This run uses the ASAP7 PDK with modified .lib files. The gates' delay, capacitance and power values were changed, so the results differ from those of the original ASAP7. The other PDK files (.lef, .gds, wire RC) are unchanged.

<file path="config.mk">
export PLATFORM = asap7
export DESIGN_NAME = instruction_memory
export DESIGN_NICKNAME = d
export VERILOG_FILES = /design/src/rtl/imem_pkg.sv /design/src/rtl/imem_boot_rom.sv /design/src/rtl/instruction_memory.sv
export SDC_FILE = /design/constraint.sdc
export NUM_CORES = 1
export LEC_CHECK = 0
export BUFFER_PORTS_ARGS = -buffer_cell BUFx2_ASAP7_75t_R
export CORE_ASPECT_RATIO = 1.1
export CORE_MARGIN = 2.5
export CORE_UTILIZATION = 29
export CORNER = TC
export CTS_CLUSTER_SIZE = 14
export DETAILED_ROUTE_END_ITERATION = 8
export PLACE_DENSITY = 0.79
export SETUP_SLACK_MARGIN = 40.0
export SYNTH_ARGS = -nofsm -noshare
export SYNTH_HDL_FRONTEND = slang
export SYNTH_SLANG_ARGS = --single-unit
export TC_NLDM_LIB_FILES = /design/modified/asap7sc7p5t_AO_RVT_TT_nldm_211120.lib /design/modified/asap7sc7p5t_INVBUF_RVT_TT_nldm_220122.lib /design/modified/asap7sc7p5t_OA_RVT_TT_nldm_211120.lib /design/modified/asap7sc7p5t_SIMPLE_RVT_TT_nldm_211120.lib /design/modified/asap7sc7p5t_SEQ_RVT_TT_nldm_220123.lib
</file>
<file path="constraint.sdc">
# times in ps, capacitances in fF
create_clock -name clk -period 200 [get_ports clk]
set_input_delay 20 -clock clk [delete_from_list [all_inputs] [get_ports clk]]
set_output_delay 20 -clock clk [all_outputs]
set_load 1 [all_outputs]
</file>
<file path="src/rtl/imem_pkg.sv">
// imem_pkg: shared constants, instruction type and boot program for the instruction memory
package imem_pkg;

    localparam int INSTR_W  = 32;
    localparam int BOOT_LEN = 5;

    typedef logic [INSTR_W-1:0] instr_t;

    localparam instr_t BOOT_PROG [BOOT_LEN] = '{
        32'h2008_0005,
        32'h2009_000A,
        32'h0109_5020,
        32'hAC0A_0000,
        32'h8C0B_0000
    };

endpackage

</file>
<file path="src/rtl/imem_boot_rom.sv">
// imem_boot_rom: combinational boot-program lookup by word index, zero beyond the program
module imem_boot_rom
    import imem_pkg::*;
#(
    parameter int IDX_W = 6
) (
    input  logic [IDX_W-1:0] idx,
    output instr_t           word
);

    // match the index against each boot slot; anything past the program reads as zero
    always_comb begin
        word = '0;
        for (int i = 0; i < BOOT_LEN; i++)
            if (idx == IDX_W'(i)) word = BOOT_PROG[i];
    end

endmodule

</file>
<file path="src/rtl/instruction_memory.sv">
// instruction_memory: word-organised instruction store with boot load and combinational fetch
// Optional macro IMEM_PROG_PORT_EN adds a single-word write port (prog_we/prog_addr/prog_data).
module instruction_memory
    import imem_pkg::*;
#(
    parameter int DEPTH  = 64,
    parameter int ADDR_W = 32,
    parameter int DATA_W = 32
) (
    input  logic              clk,
    input  logic              rst_n,
    input  logic              startin,
    input  logic [ADDR_W-1:0] address,
`ifdef IMEM_PROG_PORT_EN
    input  logic              prog_we,
    input  logic [ADDR_W-1:0] prog_addr,
    input  logic [DATA_W-1:0] prog_data,
`endif
    output logic [DATA_W-1:0] instruction
);

    localparam int IDX_W = (DEPTH > 1) ? $clog2(DEPTH) : 1;
    localparam int WI_W  = ADDR_W - 2;

    logic [WI_W-1:0] rd_idx;
    instr_t          words [DEPTH];
    logic            unused_lsbs;

    assign rd_idx = address[ADDR_W-1:2];

`ifdef IMEM_PROG_PORT_EN
    logic [WI_W-1:0] wr_idx;
    assign wr_idx      = prog_addr[ADDR_W-1:2];
    assign unused_lsbs = ^{address[1:0], prog_addr[1:0]};
`else
    assign unused_lsbs = ^address[1:0];
`endif

    for (genvar g = 0; g < DEPTH; g++) begin : g_word
        instr_t boot_w;
        instr_t word_q;

        imem_boot_rom #(.IDX_W(IDX_W)) u_rom (
            .idx  (IDX_W'(g)),
            .word (boot_w)
        );

        // each word clears on reset, takes its boot value on load, else holds (or takes a prog write)
        always_ff @(posedge clk or negedge rst_n) begin
            if (!rst_n)
                word_q <= '0;
            else if (startin)
                word_q <= boot_w;
`ifdef IMEM_PROG_PORT_EN
            else if (prog_we && wr_idx == WI_W'(g))
                word_q <= instr_t'(prog_data);
`endif
        end

        assign words[g] = word_q;
    end

    // fetch is stalled to NOP during load and returns NOP beyond the array (no wrap)
    always_comb
        instruction = (startin || rd_idx >= WI_W'(DEPTH)) ? '0 : DATA_W'(words[rd_idx[IDX_W-1:0]]);

endmodule

</file>
<file path="asap7_excerpts/config.mk">
# Excerpt of asap7/config.mk
# The design's config.mk overrides what is set with ?=.
export DONT_USE_CELLS          = *x1p*_ASAP7* *xp*_ASAP7*
export DONT_USE_CELLS          += SDF* ICG*
export IO_PLACER_H             ?= M4
export IO_PLACER_V             ?= M5
export MIN_ROUTING_LAYER       ?= M2
export MIN_CLK_ROUTING_LAYER   ?= M4
export MAX_ROUTING_LAYER       ?= M7
</file>
<file path="asap7_excerpts/tech.lef">
# Excerpt of asap7/lef/asap7_tech_1x_201209.lef
LAYER M2
  TYPE ROUTING ;
  DIRECTION HORIZONTAL ;
  WIDTH 0.018 ;
  PITCH 0.045 0.036 ;
END M2
LAYER M3
  TYPE ROUTING ;
  DIRECTION VERTICAL ;
  PITCH 0.036 ;
  WIDTH 0.018 ;
END M3
LAYER M4
  TYPE ROUTING ;
  DIRECTION HORIZONTAL ;
  PITCH 0.048 ;
  WIDTH 0.024 ;
END M4
LAYER M5
  TYPE ROUTING ;
  DIRECTION VERTICAL ;
  PITCH 0.048 ;
  WIDTH 0.024 ;
END M5
LAYER M6
  TYPE ROUTING ;
  DIRECTION HORIZONTAL ;
  PITCH 0.064 ;
  WIDTH 0.032 ;
END M6
LAYER M7
  TYPE ROUTING ;
  DIRECTION VERTICAL ;
  PITCH 0.064 ;
  WIDTH 0.032 ;
  TYPE ROUTING ;
  DIRECTION VERTICAL ;
END M7
# Excerpt of asap7/lef/asap7sc7p5t_28_R_1x_220121a.lef
SITE asap7sc7p5t
  CLASS CORE ;
  SIZE 0.054 BY 0.270 ;
END asap7sc7p5t
</file>
<file path="asap7_excerpts/setRC.tcl">
# Excerpt of asap7/setRC.tcl
# kohm/um and fF/um, for estimates until the routed wires are extracted.
set_layer_rc -layer M2 -resistance 4.62311E-02 -capacitance 1.84542E-01
set_layer_rc -layer M3 -resistance 3.63251E-02 -capacitance 1.53955E-01
set_layer_rc -layer M4 -resistance 2.03083E-02 -capacitance 1.89434E-01
set_layer_rc -layer M5 -resistance 1.93005E-02 -capacitance 1.71593E-01
set_layer_rc -layer M6 -resistance 1.18619E-02 -capacitance 1.76146E-01
set_layer_rc -layer M7 -resistance 1.25311E-02 -capacitance 1.47030E-01
set_wire_rc -signal -resistance 3.23151E-02 -capacitance 1.73323E-01
set_wire_rc -clock -resistance 5.13971E-02 -capacitance 1.44549E-01
</file>
<file path="asap7_excerpts/modified/cells.lib">
/* Modified .lib (not the original ASAP7 values) */
/* An excerpt, not the whole library; the values are the modified ones that the flow read. Cells:
   for some kinds of gate, the type with the most instances after synthesis of the first run. Some
   cells of the worst setup path after layout of the first run are included. Some of that path's
   arcs have their delay table, with only the index points near the path's slews and loads. Of an
   arc's conditions, only those that set its delay on the path are kept. The other tables are
   samples, cut to their first index points. All files have the units and conditions of the first.
   Other cells, attributes and tables are omitted. */
/* /design/modified/asap7sc7p5t_AO_RVT_TT_nldm_211120.lib (modified) */
library (asap7sc7p5t_AO_RVT_TT_nldm_211120) {
  delay_model : table_lookup;
  capacitive_load_unit (1,ff);
  leakage_power_unit : "1pW";
  time_unit : "1ps";
  voltage_unit : "1V";
  nom_voltage : 0.7;
  lu_table_template (delay_template_7x7_x1) {
    variable_1 : input_net_transition;
    variable_2 : total_output_net_capacitance;
  }
  cell (AO21x1_ASAP7_75t_R) {
    area : 0.08748;
    leakage_power () {
      value : 123.76;
    }
    pin (Y) {
      direction : output;
      function : "(A1 * A2) + (B)";
      timing () {
        related_pin : "A1";
        timing_sense : positive_unate;
        timing_type : combinational;
        cell_rise (delay_template_7x7_x1) {
          index_1 ("5, 10");
          index_2 ("0.72, 1.44");
          values ( \
            "15.4822, 18.521", \
            "16.511, 19.5483" \
          );
        }
      }
    }
    pin (A1) {
      direction : input;
      capacitance : 0.544905;
    }
    pin (A2) {
      direction : input;
      capacitance : 0.55862;
    }
    pin (B) {
      direction : input;
      capacitance : 0.559322;
    }
  }
}
/* /design/modified/asap7sc7p5t_INVBUF_RVT_TT_nldm_220122.lib (modified) */
library (asap7sc7p5t_INVBUF_RVT_TT_nldm_211120) {
  lu_table_template (delay_template_7x7_x1) {
    variable_1 : input_net_transition;
    variable_2 : total_output_net_capacitance;
  }
  power_lut_template (power_template_7x7_x1) {
    variable_1 : input_transition_time;
    variable_2 : total_output_net_capacitance;
  }
  cell (BUFx2_ASAP7_75t_R) {
    area : 0.0729;
    leakage_power () {
      value : 190.996;
    }
    pin (Y) {
      direction : output;
      function : "A";
      internal_power () {
        related_pin : "A";
        rise_power (power_template_7x7_x1) {
          index_1 ("5, 10, 20");
          index_2 ("1.44, 2.88");
          values ( \
            "0.0938482, 0.0983362", \
            "0.0918799, 0.0959953", \
            "0.0877829, 0.09041" \
          );
        }
      }
    }
    pin (A) {
      direction : input;
      capacitance : 0.470166;
    }
  }
  cell (BUFx6f_ASAP7_75t_R) {
    area : 0.1458;
    pin (Y) {
      direction : output;
      function : "A";
      timing () {
        related_pin : "A";
        timing_sense : positive_unate;
        timing_type : combinational;
        cell_fall (delay_template_7x7_x1) {
          index_1 ("5, 10, 20");
          index_2 ("2.88, 5.76");
          values ( \
            "9.98915, 11.4057", \
            "11.1421, 12.5598", \
            "13.3941, 14.7917" \
          );
        }
      }
    }
    pin (A) {
      direction : input;
      capacitance : 1.05853;
    }
  }
  cell (INVx1_ASAP7_75t_R) {
    area : 0.04374;
    leakage_power () {
      value : 37.3459;
    }
    pin (Y) {
      direction : output;
      function : "!A";
      timing () {
        related_pin : "A";
        timing_sense : negative_unate;
        timing_type : combinational;
        cell_rise (delay_template_7x7_x1) {
          index_1 ("5, 10");
          index_2 ("0.72, 1.44");
          values ( \
            "4.48965, 6.39681", \
            "5.65458, 7.55034" \
          );
        }
      }
    }
    pin (A) {
      direction : input;
      capacitance : 0.750113;
    }
  }
}
/* /design/modified/asap7sc7p5t_OA_RVT_TT_nldm_211120.lib (modified) */
library (asap7sc7p5t_OA_RVT_TT_nldm_211120) {
  lu_table_template (delay_template_7x7_x1) {
    variable_1 : input_net_transition;
    variable_2 : total_output_net_capacitance;
  }
  cell (OA211x2_ASAP7_75t_R) {
    area : 0.11664;
    leakage_power () {
      value : 147.355;
    }
    pin (Y) {
      direction : output;
      function : "(A1 * B * C) + (A2 * B * C)";
      timing () {
        related_pin : "C";
        timing_sense : positive_unate;
        timing_type : combinational;
        when : "(A1 * !A2 * B)";
        cell_rise (delay_template_7x7_x1) {
          index_1 ("20, 40");
          index_2 ("1.44, 2.88");
          values ( \
            "31.9679, 36.3611", \
            "35.4042, 39.814" \
          );
        }
      }
    }
    pin (A1) {
      direction : input;
      capacitance : 0.439283;
    }
    pin (A2) {
      direction : input;
      capacitance : 0.465217;
    }
    pin (B) {
      direction : input;
      capacitance : 0.354431;
    }
    pin (C) {
      direction : input;
      capacitance : 0.364009;
    }
  }
}
/* /design/modified/asap7sc7p5t_SIMPLE_RVT_TT_nldm_211120.lib (modified) */
library (asap7sc7p5t_SIMPLE_RVT_TT_nldm_211120) {
  lu_table_template (delay_template_7x7_x1) {
    variable_1 : input_net_transition;
    variable_2 : total_output_net_capacitance;
  }
  power_lut_template (power_template_7x7_x1) {
    variable_1 : input_transition_time;
    variable_2 : total_output_net_capacitance;
  }
  cell (AND4x1_ASAP7_75t_R) {
    area : 0.10206;
    leakage_power () {
      value : 82.915;
    }
    pin (Y) {
      direction : output;
      function : "(A * B * C * D)";
      timing () {
        related_pin : "A";
        timing_sense : positive_unate;
        timing_type : combinational;
        cell_rise (delay_template_7x7_x1) {
          index_1 ("5, 10");
          index_2 ("0.72, 1.44, 2.88");
          values ( \
            "15.8497, 18.3323, 22.5333", \
            "16.529, 19.0328, 23.2029" \
          );
        }
      }
    }
    pin (A) {
      direction : input;
      capacitance : 0.671921;
    }
    pin (B) {
      direction : input;
      capacitance : 0.624349;
    }
    pin (C) {
      direction : input;
      capacitance : 0.620714;
    }
    pin (D) {
      direction : input;
      capacitance : 0.64159;
    }
  }
  cell (NAND2x1_ASAP7_75t_R) {
    area : 0.08748;
    leakage_power () {
      value : 57.4784;
    }
    pin (Y) {
      direction : output;
      function : "(!A) + (!B)";
      timing () {
        related_pin : "A";
        timing_sense : negative_unate;
        timing_type : combinational;
        cell_rise (delay_template_7x7_x1) {
          index_1 ("5, 10");
          index_2 ("0.72, 1.44, 2.88");
          values ( \
            "6.84889, 8.80526, 12.621", \
            "7.98105, 10.0016, 13.8047" \
          );
        }
      }
    }
    pin (A) {
      direction : input;
      capacitance : 0.851557;
    }
    pin (B) {
      direction : input;
      capacitance : 0.851685;
    }
  }
  cell (NOR3x2_ASAP7_75t_R) {
    area : 0.2916;
    leakage_power () {
      value : 176.13;
    }
    pin (Y) {
      direction : output;
      function : "(!A * !B * !C)";
      timing () {
        related_pin : "C";
        timing_sense : negative_unate;
        timing_type : combinational;
        cell_rise (delay_template_7x7_x1) {
          index_1 ("20, 40");
          index_2 ("2.88, 5.76");
          values ( \
            "17.1315, 22.3534", \
            "20.2255, 25.9472" \
          );
        }
      }
    }
    pin (A) {
      direction : input;
      capacitance : 3.22205;
    }
    pin (B) {
      direction : input;
      capacitance : 3.15101;
    }
    pin (C) {
      direction : input;
      capacitance : 2.90676;
    }
  }
  cell (OR4x1_ASAP7_75t_R) {
    area : 0.10206;
    leakage_power () {
      value : 103.039;
    }
    pin (Y) {
      direction : output;
      function : "(A) + (B) + (C) + (D)";
      timing () {
        related_pin : "D";
        timing_sense : positive_unate;
        timing_type : combinational;
        cell_fall (delay_template_7x7_x1) {
          index_1 ("5, 10, 20");
          index_2 ("0.72, 1.44");
          values ( \
            "22.0044, 24.4469", \
            "22.6108, 25.0457", \
            "23.7294, 26.1769" \
          );
        }
      }
      internal_power () {
        related_pin : "D";
        rise_power (power_template_7x7_x1) {
          index_1 ("5, 10");
          index_2 ("0.72, 1.44, 2.88");
          values ( \
            "0.0779181, 0.0811239, 0.083916", \
            "0.0754275, 0.0784803, 0.0814107" \
          );
        }
      }
    }
    pin (A) {
      direction : input;
      capacitance : 0.673678;
    }
    pin (B) {
      direction : input;
      capacitance : 0.623596;
    }
    pin (C) {
      direction : input;
      capacitance : 0.618988;
    }
    pin (D) {
      direction : input;
      capacitance : 0.640972;
    }
  }
  cell (TIEHIx1_ASAP7_75t_R) {
    area : 0.04374;
    leakage_power () {
      value : 0.771613;
    }
    pin (H) {
      direction : output;
      function : "1";
    }
  }
  cell (XOR2x2_ASAP7_75t_R) {
    area : 0.16038;
    leakage_power () {
      value : 284.761;
    }
    pin (Y) {
      direction : output;
      function : "(A * !B) + (!A * B)";
      timing () {
        related_pin : "A";
        timing_sense : positive_unate;
        timing_type : combinational;
        when : "!B";
        cell_rise (delay_template_7x7_x1) {
          index_1 ("5, 10");
          index_2 ("1.44, 2.88, 5.76");
          values ( \
            "14.7823, 17.2893, 21.5859", \
            "15.5564, 18.0617, 22.3582" \
          );
        }
      }
    }
    pin (A) {
      direction : input;
      capacitance : 0.884004;
    }
    pin (B) {
      direction : input;
      capacitance : 0.93315;
    }
  }
}
/* /design/modified/asap7sc7p5t_SEQ_RVT_TT_nldm_220123.lib (modified) */
library (asap7sc7p5t_SEQ_RVT_TT_nldm_220123) {
  lu_table_template (delay_template_7x7) {
    variable_1 : input_net_transition;
    variable_2 : total_output_net_capacitance;
  }
  power_lut_template (passive_power_template_7x1) {
    variable_1 : input_transition_time;
  }
  cell (DFFASRHQNx1_ASAP7_75t_R) {
    area : 0.37908;
    leakage_power () {
      value : 259.7;
    }
    pin (QN) {
      direction : output;
      function : "IQN";
      timing () {
        related_pin : "CLK";
        timing_sense : non_unate;
        timing_type : rising_edge;
        cell_rise (delay_template_7x7) {
          index_1 ("5, 10, 20");
          index_2 ("0.72, 1.44");
          values ( \
            "29.233, 32.1894", \
            "30.2161, 33.1715", \
            "32.1287, 35.0939" \
          );
        }
      }
    }
    pin (CLK) {
      direction : input;
      capacitance : 0.513818;
      internal_power () {
        when : "(!D * !RESETN * !SETN * !QN)";
        rise_power (passive_power_template_7x1) {
          index_1 ("5, 10");
          values ( \
            "0.170889, 0.169029" \
          );
        }
      }
    }
    pin (D) {
      direction : input;
      capacitance : 0.623464;
    }
    pin (RESETN) {
      direction : input;
      capacitance : 0.821167;
    }
    pin (SETN) {
      direction : input;
      capacitance : 1.19819;
    }
    ff (IQN,IQNN) {
      clear : "!SETN";
      clocked_on : "CLK";
      next_state : "!D";
      preset : "!RESETN";
    }
  }
}
</file>
# results with the modified .lib
* After elaboration in Yosys (flattened, before gate mapping)
Index checks and enable logic that the tools add are counted.
** Cells by class
- $lt $le $gt $ge :: 2
- Muxes and demuxes :: 4
- Bitwise logic cells :: 1
- Reduce and logical (&&, ||, !) cells :: 1
** Operator list (number)
- $bmux W32 S6 :: 1
- $mux W32 :: 3
- $ge A30 B7 Y1 const B :: 1
- $ge A7 B7 Y1 const B :: 1
- $not A6 Y7 :: 1
- $logic_or A1 B1 Y1 :: 1
** Storage, ports and cells
- Flip-flop bits (word level) :: 3
- Input bits :: 35
- Output and inout port bits :: 32
- Word-level logic and storage cells :: 11

* Depth between registers and ports, before layout
Gate-level depths: netlist of the first run.
- Depth in word-level cells :: 5
- Mapped depth :: 5
- Gate-level depth less buffers :: 4

* Modules after synthesis
From an unflattened synthesis of the first run, not the netlist that was laid out.
** Unflattened totals
- Cells, all modules :: 13335
- Area, all modules :: 1751.481 µm²
** By module, submodules not included
- instruction_memory :: times used 1, cells an instance 10391, area each 1507.936 µm², seq. area each 776.356 µm²
- imem_boot_rom :: times used 64, cells an instance 46, area each 3.805 µm², seq. area each 0.000 µm²

* Least setup slack after synthesis of the first run
No wires, ideal clock.
- Path type :: reg-to-output
- Start :: register g_word[3].word_q[17] (netlist name)
- End :: output instruction[29]
- Arrival :: 136.7 ps
- Required time :: 180.0 ps
- Setup slack :: 43.3 ps
- Stages on the path, launching flop included :: 6
- Buffers on the path :: 1
- Cells stage by stage :: DFFASRHQNx1 > OR4x1 > OR4x1 > NOR3x2 > OA211x2 > BUFx3
** Between the ends
- Longest elaborated chain between the ends :: 4
** Ends and longest elaborated chain
- $bmux W32 S6 :: RTL line instruction_memory.sv:65 : instruction = (startin || rd_idx >= WI_W'(DEPTH)) ? '0 : DATA_W'(words[rd_idx[IDX_W-1:0]]);
- $mux W32 (not written as such) (2 in series) :: RTL line instruction_memory.sv:65
- $mux W32 :: RTL line instruction_memory.sv:65
- end: declaration :: RTL line instruction_memory.sv:19 : output logic [DATA_W-1:0] instruction
Every way passes these cells. The select of a mux whose other input is x is not followed.

* Final worst setup path of the first run
- Start :: input address[9]
- End :: output instruction[29]
** Between the ends
- Longest elaborated chain between the ends :: 3
** Ends and longest elaborated chain
- start: declaration :: RTL line instruction_memory.sv:13 : input logic [ADDR_W-1:0] address,
- $ge A30 B7 Y1 :: RTL line instruction_memory.sv:65
- $logic_or A1 B1 Y1 :: RTL line instruction_memory.sv:65
- $mux W32 :: RTL line instruction_memory.sv:65
Every way passes these cells.

* Cells and area after synthesis of the first run, for the excerpt's cell types
** Instances and area
- BUFx2 :: number 25, area of all instances 1.822 µm²
- OR4x1 :: number 6, area of all instances 0.612 µm²
- INVx1 :: number 4, area of all instances 0.175 µm²
- OA211x2 :: number 2, area of all instances 0.233 µm²
- AND4x1 :: number 2, area of all instances 0.204 µm²
- AO21x1 :: number 2, area of all instances 0.175 µm²
- DFFASRHQNx1 :: number 1, area of all instances 0.379 µm²
- NOR3x2 :: number 1, area of all instances 0.292 µm²
- XOR2x2 :: number 1, area of all instances 0.160 µm²
- NAND2x1 :: number 1, area of all instances 0.087 µm²
- TIEHIx1 :: number 1, area of all instances 0.044 µm²
- types not in the excerpt (8) :: number 11, area of all instances 0.962 µm²
- all cells :: number 57, area of all instances 5.147 µm²

* Worst setup path after layout of the first run, arc by arc
Loads are pin plus wire capacitance. Wire resistance can move a delay away from a plain table lookup.
** Launch
- Path type :: input-to-output
- Input arrival :: 20.0 ps
** Arcs
- BUFx6f :: arc A to Y, edges fall to fall, wire delay to the input 0.2 ps, input slew 0.5 ps, fanout 1, load 0.67 fF, cell delay 7.9 ps
- OR4x1 :: arc D to Y, edges fall to fall, wire delay to the input 0.0 ps, input slew 3.4 ps, fanout 1, load 0.62 fF, cell delay 21.5 ps
- OR5x1 :: arc B to Y, edges fall to fall, wire delay to the input 0.1 ps, input slew 7.8 ps, fanout 1, load 3.13 fF, cell delay 32.0 ps
- NOR3x2 :: arc C to Y, edges fall to rise, wire delay to the input 0.5 ps, input slew 20.6 ps, fanout 7, load 4.02 fF, cell delay 19.2 ps
- OA211x2 :: arc C to Y, edges rise to rise, wire delay to the input 0.2 ps, input slew 24.2 ps, fanout 1, load 0.60 fF, cell delay 30.1 ps
- BUFx3 :: arc A to Y, edges rise to rise, wire delay to the input 0.0 ps, input slew 11.3 ps, fanout 1, load 1.50 fF, cell delay 11.1 ps
** End of the path
- Arrival :: 142.9 ps
- Required time :: 180.0 ps
- Setup slack :: 37.1 ps

# results with the modified .lib
==> results of run 1 <==
-- cell families after synthesis --
kind of cell           count (synthesis)  share of synthesized area (%)
flip-flops                             1                          7.365
AND/OR/NAND/NOR                       17                          35.69
other                                  2                          1.700
XOR/XNOR                               1                          3.116
AO/OA/AOI/OAI                          5                          9.915
buffers and inverters                 31                          42.21
-- final cells by class --
cell class                      count  share of cell area (%)
Tap cell                           30                   10.15
Tie cell                           18                   9.137
Inverter                            4                   2.030
Timing Repair Buffer               49                   45.18
Multi-Input combinational cell     23                   29.10
Sequential cell                     1                   4.399
-- layout by cell type, fill, tap and decap left out, drive strengths merged, types with 2 or more instances in the layout --
cell type,instances
OA211,2
AO21,2
OR3,2
TIELO,17
OR4,6
INV,4
BUF,49
AND3,2
AND4,2
-- routing by layer --
layer  global-route usage [%]  vias to the layer above
M1                          -                      226
M7                          0                        -
M3                      5.602                       71
M4                      3.844                       32
M6                          0                        0
M5                      2.279                        0
M2                      5.660                      241
-- stage by stage --
step	cells	area, µm²	total power, W	setup slack [ps]
after detailed placement	123	8.150	0.00001807	29.42
final	125	8.617	0.00001917	37.10
after floorplan	73	5.847	0.00001264	43.29
after global placement	123	8.150	0.00001774	29.99
after global routing	125	8.617	0.00002047	32.17
after CTS	125	8.384	0.00001826	36.95
-- what timing repair did --
| action | in CTS | in global routing |
|---|---|---|
| resized for setup | 4 | 12 |
| setup endpoints to repair | 9 | 9 |
| pin swaps | 6 | 5 |
| setup buffers | 2 | 0 |
-- path summary, 6_finish.rpt --
check	start	end	cells past startpoint
max in group asynchronous	rst_n	g_word[3].word_q[17]$_DFFE_PN0P_	1
min	rst_n	g_word[3].word_q[17]$_DFFE_PN0P_	1
max	address[9]	instruction[29]	6
min reg2reg	g_word[3].word_q[17]$_DFFE_PN0P_	g_word[3].word_q[17]$_DFFE_PN0P_	2
max reg2reg	g_word[3].word_q[17]$_DFFE_PN0P_	g_word[3].word_q[17]$_DFFE_PN0P_	2
min in group clk	startin	g_word[3].word_q[17]$_DFFE_PN0P_	3
-- report_power, final --
part            total (W)  leakage, nW  switching, W  internal (W)
Sequential     0.00000332        0.187             0    0.00000332
Combinational   0.0000159         9.72    0.00000898    0.00000686
Clock                   0            0             0             0
==> reports/results.ini, run 1 <==
[worst_setup_path]
slowest_stage=OR5x1
cp.arrival_ps=143
crit_fanout=7
cp-start-kind=input port
r2r_slack_ps=139
path_buf_inv=2
path_cells=BUFx6f -> OR4x1 -> OR5x1 -> NOR3x2 -> OA211x2 -> BUFx3
cpLargestDelayFamily=simple AND/OR/NAND/NOR gates
crit_type=in -> out
endpoint_kind=output port
crit_required_ps=180
slowest_delay_ps=32

[placed_design]
hpwl_um=260.4
gp_congestion=0.4493
io_buffers=47

[layout]
drive_above_1_share_pct=57.89
register_area_um2=0.3791
nets=132
regMostFlops=g_word.word_q
n_antenna_cell=0
fin_util_pct=53.97
reg.largest.list=g_word.word_q x1
area_delta_synth_final_pct=67.41
nFillCells=102
largest_reg_flops=1
multi_input_area_um2=2.508

[clock_tree]
clock_latency_ps=0.2
path_clk_slew_ps=0.6
cts.hold.buffers_added=0

[synthesis]
ys_top_cells_by_area=BUFx2 (35%), OR4x1 (12%), DFFASRHQNx1 (7.4%), NOR3x2 (5.7%), OA211x2 (4.5%)
ys_ff_latch=1
synth_top_area_cell=BUFx2
synth_ff_type=DFFASRHQNx1
synth.most_common_cell=BUFx2
ys_async_sr_fraction_pct=100.0
postSynthCellCount=57
synth_common_cells=BUFx2 (25), OR4x1 (6), INVx1 (4)
avgSynthCellArea_um2=0.09030
ys_seq_area_share_pct=7.365
synth_top_area_share_pct=35.41
ys_warn_count=1
synth_cell_types=19
synthesis.area_um2=5.147

[outcome]
status=finished clean

[sta]
fin_skew_ps=0
hold_ws_ps=15.92
fmax_ghz=6.139
tightest_slew_ps=27.64
hold_viol=0
min_period_over_period_pct=81.45
relSlewSlack_pct=91.36
final-setup-viol-count=0
grt_setup_unrepaired=true
min_period_ps=162.9
finalSetupTns_ps=0
drv_slew=0

[route]
first_iter_violations=5
drc=0
routed-via-count=570
ant_nets=0
wl_m4_um=67
wl_per_cell_um=2.160
wl_m3_um=84
vias_per_cell=4.560
m2_length_um=79
wirelength_um=270
top_layer_used=M5
firstDrtPassIters=2

[die]
die_area_um2=84.91
die_w_um=9.016
ios=67
core_um2=15.97
num_rows=15
start_util_pct=32.24
die_y_um=9.418

[global_route]
grt_usage_pct=3.451
grt_max_degree=8
grt_pass1_wl_um=353
grt_pass1_vias=564
grt.overflow.total=0

[min_path]
hp-class=in -> async

[power_and_ir_drop]
power_density_nw_per_um2=2225
p_leak_nw=9.912
ir_worst_vdd_uv=584.7

[flow_run]
max-cap-violations=0

No activity file was read; power rests on OpenSTA's default activity.
==> run 2: changes to the inputs <==
--- a/config.mk
+++ b/config.mk
@@ -8,11 +8,11 @@
 export BUFFER_PORTS_ARGS = -buffer_cell BUFx2_ASAP7_75t_R
 export CORE_ASPECT_RATIO = 1.1
 export CORE_MARGIN = 2.5
-export CORE_UTILIZATION = 29
+export CORE_UTILIZATION = 26
 export CORNER = TC
 export CTS_CLUSTER_SIZE = 14
 export DETAILED_ROUTE_END_ITERATION = 8
-export PLACE_DENSITY = 0.79
+export PLACE_DENSITY = 0.75
 export SETUP_SLACK_MARGIN = 40.0
 export SYNTH_ARGS = -nofsm -noshare
 export SYNTH_HDL_FRONTEND = slang
==> constraint.sdc (replaced) <==
# times in ps, capacitances in fF
create_clock -name clk -period 135 [get_ports clk]
set_input_delay 13.5 -clock clk [delete_from_list [all_inputs] [get_ports clk]]
set_output_delay 13.5 -clock clk [all_outputs]
set_load 1 [all_outputs]
# results with the modified .lib
==> run 2 against run 1 <==
Against the previous run: the run now ends with negative setup slack unresolved; sequential share of layout area shrank 0.43 points; cell count grew 5.6%; sequential power grew 48%; combinational power grew 49%; clock skew is the same.
==> reports/results.ini, run 2 (synthesized netlist as in run 1, its figures left out) <==
[power_and_ir_drop]
ir_worst_vdd_uv=909.9  ; +56%
combPwrFrac_pct=82.8  ; about the same
p_leak_nw=13.09  ; +32%
p_int_w=0.00001481  ; +45%
seq_power_share_pct=17.2  ; about the same
power_density_nw_per_um2=2997  ; +35%
clkPwrFrac_pct=0  ; unchanged
switching_share_pct=48.23  ; +1.4 points
power_switching_w=0.00001381  ; +54%

[worst_setup_path]
crit_required_ps=122  ; -58 ps
cp-start-kind=flip-flop
slowest_delay_ps=32  ; about the same
cpLargestDelayFamily=simple AND/OR/NAND/NOR gates
crit_type=reg -> out
slowest_stage=DFFASRHQNx1
endpoint_kind=output port
crit_fanout=6  ; -1
path_cells=OR4x1 -> OR4x1 -> NOR3x2 -> BUFx3 -> AND4x1 -> BUFx3
path_buf_inv=2  ; unchanged
cp.arrival_ps=139  ; -4 ps

[placed_design]
pre_cts_ws_ps=-22.35  ; -51.77 ps
hpwl_um=255.3  ; -2.0%
dp_cells=128  ; +4.1%
io_buffers=47  ; unchanged
gp_congestion=0.4381  ; -2.5%

[layout]
largest_reg_flops=1  ; unchanged
final_cells=132  ; +5.6%
regMostFlops=g_word.word_q
nets=137  ; +3.8%
nFillCells=120  ; +18%
drive_above_1_share_pct=61.00  ; +3.1 points
final_common_cell=BUFx2
n_antenna_cell=0  ; unchanged
mostFrequentLayoutCells=BUFx2 (33), TIELOx1 (17), BUFx3 (15), OR4x1 (6), BUFx6f (6)
reg.largest.list=g_word.word_q x1
area_delta_synth_final_pct=85.54

[global_route]
grt_usage_pct=3.385  ; -0.066 points
grtUsagem3_pct=4.685  ; -0.92 points
grt_pass1_vias=592  ; +5.0%
grt_pass1_wl_um=367  ; +4.0%
gr-usage-m4_pct=3.894  ; +0.050 points
gr-usage-m2_pct=5.367  ; -0.29 points
grt_max_degree=7  ; -1
busiest_layer=M2
grt.overflow.total=0  ; unchanged

[route]
routed-via-count=602  ; +5.6%
ant_nets=0  ; unchanged
wl_per_cell_um=2.045  ; -5.3%
first_iter_violations=11  ; +6
drc=0  ; unchanged
m2_length_um=73  ; -7.6%
wl_m4_um=65  ; -3.0%
vias_per_cell=4.561  ; about the same
wl_m3_um=81  ; -3.6%
wirelength_um=270  ; unchanged
firstDrtPassIters=2  ; unchanged

[sta]
grt_setup_unrepaired=true
fin_ws_ps=-17.05  ; -54.16 ps
hold_viol=0  ; unchanged
tightest_slew_ps=23.69  ; -3.942 ps
fin_skew_ps=0  ; unchanged
relSlewSlack_pct=92.60  ; +1.2 points
finalSetupTns_ps=-198.9  ; -198.9 ps
fmax_ghz=6.577
final-setup-viol-count=15  ; +15
min_period_ps=152.1
hold_ws_ps=9.500  ; -6.422 ps
drv_slew=0  ; unchanged
min_period_over_period_pct=112.6

[die]
die_w_um=9.242  ; +2.5%
ios=67  ; unchanged
core_um2=17.96  ; +13%
die_y_um=9.666  ; +2.6%
start_util_pct=28.65  ; -3.6 points
num_rows=16  ; +1
die_area_um2=89.33  ; +5.2%

[clock_tree]
path_clk_slew_ps=0.4  ; about the same
clock_latency_ps=0.1  ; about the same

[outcome]
status=finished, violations left
violations=negative setup slack

[min_path]
hp-class=in -> async

[flow_run]
max-cap-violations=0  ; unchanged

==> run 2: cell types whose count changed in the layout (fill, tap and decap cells not counted), sizes merged <==
| cell | previous run | this run |
|---|---|---|
| BUF | 49 | 54 |
==> run 2: per-layer routing <==
| layer | vias up | part of all wire, % |
|---|---|---|
| M2 | 268 | 27 |
| M1 | 236 | - |
| M3 | 69 | 30 |
| M5 | 0 | 19 |
| M7 | - | 0 |
| M6 | 0 | 0 |
| M4 | 29 | 24 |
==> run 2: worst paths after layout <==
path | startpoint | end | slack (ps) | cells after the start
max reg2reg | g_word[3].word_q[17]$_DFFE_PN0P_ | g_word[3].word_q[17]$_DFFE_PN0P_ | 54 | 4
min | rst_n | g_word[3].word_q[17]$_DFFE_PN0P_ | 10 | 1
max | g_word[3].word_q[17]$_DFFE_PN0P_ | instruction[3] | -17 | 6
min in group clk | startin | g_word[3].word_q[17]$_DFFE_PN0P_ | 35 | 4
max in group asynchronous | rst_n | g_word[3].word_q[17]$_DFFE_PN0P_ | 120 | 1
min reg2reg | g_word[3].word_q[17]$_DFFE_PN0P_ | g_word[3].word_q[17]$_DFFE_PN0P_ | 57 | 4
==> run 2: stage by stage <==
step	util (%)	power, W	cell area (µm²)
2_1_floorplan	-	0.00001871	5.934
3_3_place_gp	47.16	0.00002710	8.471
3_5_place_dp	47.16	0.00002742	8.471
4_1_cts	50.89	0.00002762	9.142
5_1_grt	53.17	0.00003059	9.550
6_report	53.17	0.00002863	9.550
==> run 2: layout make-up <==
class	instances	area [µm²]	share of cell area, %
Multi-Input combinational cell	23	2.683	28.09
Tie cell	18	0.7873	8.244
Sequential cell	1	0.3791	3.969
Timing Repair Buffer	54	4.593	48.09
Inverter	4	0.1750	1.832
Tap cell	32	0.9331	9.771
==> run 2: what timing repair did <==
item / 4_1_cts / 5_1_grt
gates cloned: 0 / 0
hold buffers: 0 / 0
pin swaps: 4 / 3
setup buffers: 2 / 2
gates resized for setup: 19 / 3
setup endpoints to repair: 15 / 15
==> run 2: power by group through the flow <==
stage                     clock, W  sequential, W  combinational [W]
after global routing             0     0.00000492          0.0000257
after global placement           0     0.00000492          0.0000222
after CTS                        0     0.00000492          0.0000227
final                            0     0.00000492          0.0000237
after floorplan                  0     0.00000492          0.0000138
after detailed placement         0     0.00000492          0.0000225
==> run 3: changes to the inputs <==
--- a/config.mk
+++ b/config.mk
@@ -12,7 +12,7 @@
 export CORNER = TC
 export CTS_CLUSTER_SIZE = 14
 export DETAILED_ROUTE_END_ITERATION = 8
-export PLACE_DENSITY = 0.75
+export PLACE_DENSITY_LB_ADDON = 0.08
 export SETUP_SLACK_MARGIN = 40.0
 export SYNTH_ARGS = -nofsm -noshare
 export SYNTH_HDL_FRONTEND = slang
# results with the modified .lib
==> run 3 against run 2 <==
Against the previous run: worst hold slack better by 0.16 ps; worst setup slack better by 0.44 ps; largest cell class unchanged; critical path type unchanged; design area down 5.2%; via count up 1.7%; core utilization down 2.8 points; sequential power about the same; global-route usage about the same; die area unchanged; maximum frequency up 0.29%; sequential share of layout area up 0.22 points; routed wire length down 2.2%; the flow still finishes with violations (negative setup slack).
==> reports/results.ini, run 3 (synthesized netlist as in run 1, its figures left out) <==
[route]
drc=0  ; unchanged
first_iter_violations=0  ; -11
wl_per_cell_um=2.047  ; about the same
vias_per_cell=4.744  ; +4.0%
ant_nets=0  ; unchanged
wirelength_um=264  ; -2.2%
routed-via-count=612  ; +1.7%
firstDrtPassIters=1  ; -1

[worst_setup_path]
endpoint_kind=output port
cp-start-kind=flip-flop
crit_fanout=6  ; unchanged
crit_required_ps=122  ; about the same
cp.arrival_ps=138  ; about the same
crit_type=reg -> out

[die]
die_area_um2=89.33  ; unchanged
start_util_pct=28.65  ; unchanged
die_y_um=9.666  ; unchanged
num_rows=16  ; unchanged
ios=67  ; unchanged
core_um2=17.96  ; unchanged
die_w_um=9.242  ; unchanged

[layout]
regMostFlops=g_word.word_q
largest_reg_flops=1  ; unchanged
area_delta_synth_final_pct=75.91
mostFrequentLayoutCells=BUFx2 (33), TIELOx1 (17), BUFx3 (14), OR4x1 (6)
final_common_cell=BUFx2
drive_above_1_share_pct=58.76  ; -2.2 points
register_area_um2=0.3791  ; unchanged
nFillCells=109  ; -9.2%
n_antenna_cell=0  ; unchanged
reg.largest.list=g_word.word_q x1
multi_input_area_um2=2.566  ; -4.3%
nets=134  ; -2.2%

[sta]
grt_setup_unrepaired=true
final-setup-viol-count=15  ; unchanged
min_period_over_period_pct=112.3  ; -0.32 points
tightest_slew_ps=22.13  ; -1.562 ps
min_period_ps=151.6  ; -0.4387 ps
fmax_ghz=6.596  ; +0.29%
drv_slew=0  ; unchanged
relSlewSlack_pct=93.08  ; +0.49 points
fin_ws_ps=-16.61  ; +0.4387 ps
hold_viol=0  ; unchanged
fin_skew_ps=0  ; unchanged
hold_ws_ps=9.665  ; +0.1644 ps

[clock_tree]
clock_latency_ps=0.2  ; about the same
path_clk_slew_ps=0.6  ; about the same
postCtsSetupRepairBufs=0  ; -2

[power_and_ir_drop]
seq_power_share_pct=17.3  ; about the same
ir_worst_vdd_uv=851.5  ; -6.4%
power_density_nw_per_um2=3143  ; +4.9%
p_leak_nw=11.52  ; -12%
switching_share_pct=47.90  ; -0.33 points
total_power_w=0.00002846  ; -0.58%
clkPwrFrac_pct=0  ; unchanged
combPwrFrac_pct=82.7  ; about the same
p_int_w=0.00001481  ; about the same
power_switching_w=0.00001363  ; -1.3%

[flow_run]
max-cap-violations=0  ; unchanged

[global_route]
grt_pass1_vias=608  ; +2.7%
grt_pass1_wl_um=372  ; +1.4%
grt.overflow.total=0  ; unchanged
grt_usage_pct=3.346  ; -0.039 points
grt_max_degree=7  ; unchanged

[placed_design]
io_buffers=47  ; unchanged
hpwl_um=251.5  ; -1.5%
gp_congestion=0.4803  ; +9.6%

[outcome]
status=finished, violations left
violations=negative setup slack

[min_path]
hp-class=in -> async

==> run 3: changes by cell type in the layout (fill, tap and decap cells not counted), sizes merged <==
cell,previous run,this run
BUF,54,51
==> run 3: cell type report <==
cell class	instances	area share (%)
repair buffers	51	46.54
tie cells	18	8.696
well taps	32	10.31
flip-flops and latches	1	4.187
inverters	4	1.932
multi-input cells	23	28.34
==> run 3: routing by layer <==
metal	GRT usage (%)	up-vias	wire, µm
M4	2.641	34	46
M5	2.784	0	50
M3	5.389	71	85
M2	5.936	277	82
M6	0	0	0
M1	-	230	-
M7	0	-	0
==> run 3: power by group through the flow <==
stage | Clock, W | Sequential [W] | Combinational (W)
2_1_floorplan | 0 | 0.00000492 | 0.0000138
3_3_place_gp | 0 | 0.00000492 | 0.0000224
3_5_place_dp | 0 | 0.00000492 | 0.0000225
4_1_cts | 0 | 0.00000492 | 0.0000228
5_1_grt | 0 | 0.00000492 | 0.0000257
6_report | 0 | 0.00000492 | 0.0000235
==> run 3: final timing paths <==
path	to	slack, ps	cells past startpoint	from
worst min register to register	g_word[3].word_q[17]$_DFFE_PN0P_	40	2	g_word[3].word_q[17]$_DFFE_PN0P_
worst max-delay path	instruction[29]	-17	5	g_word[3].word_q[17]$_DFFE_PN0P_
max in group asynchronous	g_word[3].word_q[17]$_DFFE_PN0P_	119	1	rst_n
worst max register to register	g_word[3].word_q[17]$_DFFE_PN0P_	72	2	g_word[3].word_q[17]$_DFFE_PN0P_
worst min-delay path	g_word[3].word_q[17]$_DFFE_PN0P_	10	1	rst_n
min in group clk	g_word[3].word_q[17]$_DFFE_PN0P_	35	4	startin
==> run 3: repair_timing <==
item / in CTS / in global routing
hold buffers: 0 / 0
setup endpoints to repair: 15 / 15
pin swaps: 2 / 0
resized for setup: 19 / 0
==> run 3: stage by stage <==
stage | instances | instance area (µm²) | setup TNS [ps] | setup slack [ps] | utilization [%]
after floorplan | 73 | 5.934 | -72.38 | -14.03 | -
after global placement | 129 | 8.558 | -234.3 | -19.78 | 47.65
after detailed placement | 129 | 8.558 | -241.2 | -20.23 | 47.65
after CTS | 129 | 9.054 | -203.6 | -17.44 | 50.41
after global routing | 129 | 9.054 | -256.0 | -21.19 | 50.41
final | 129 | 9.054 | -190.7 | -16.61 | 50.41
==> run 3: worst max-delay path, cell delays in order (launching register included) <==
cell         delay, ps
DFFASRHQNx1         33
OR4x1               21
OR4x1               27
NOR3x2              16
OA211x2             30
BUFx3               11
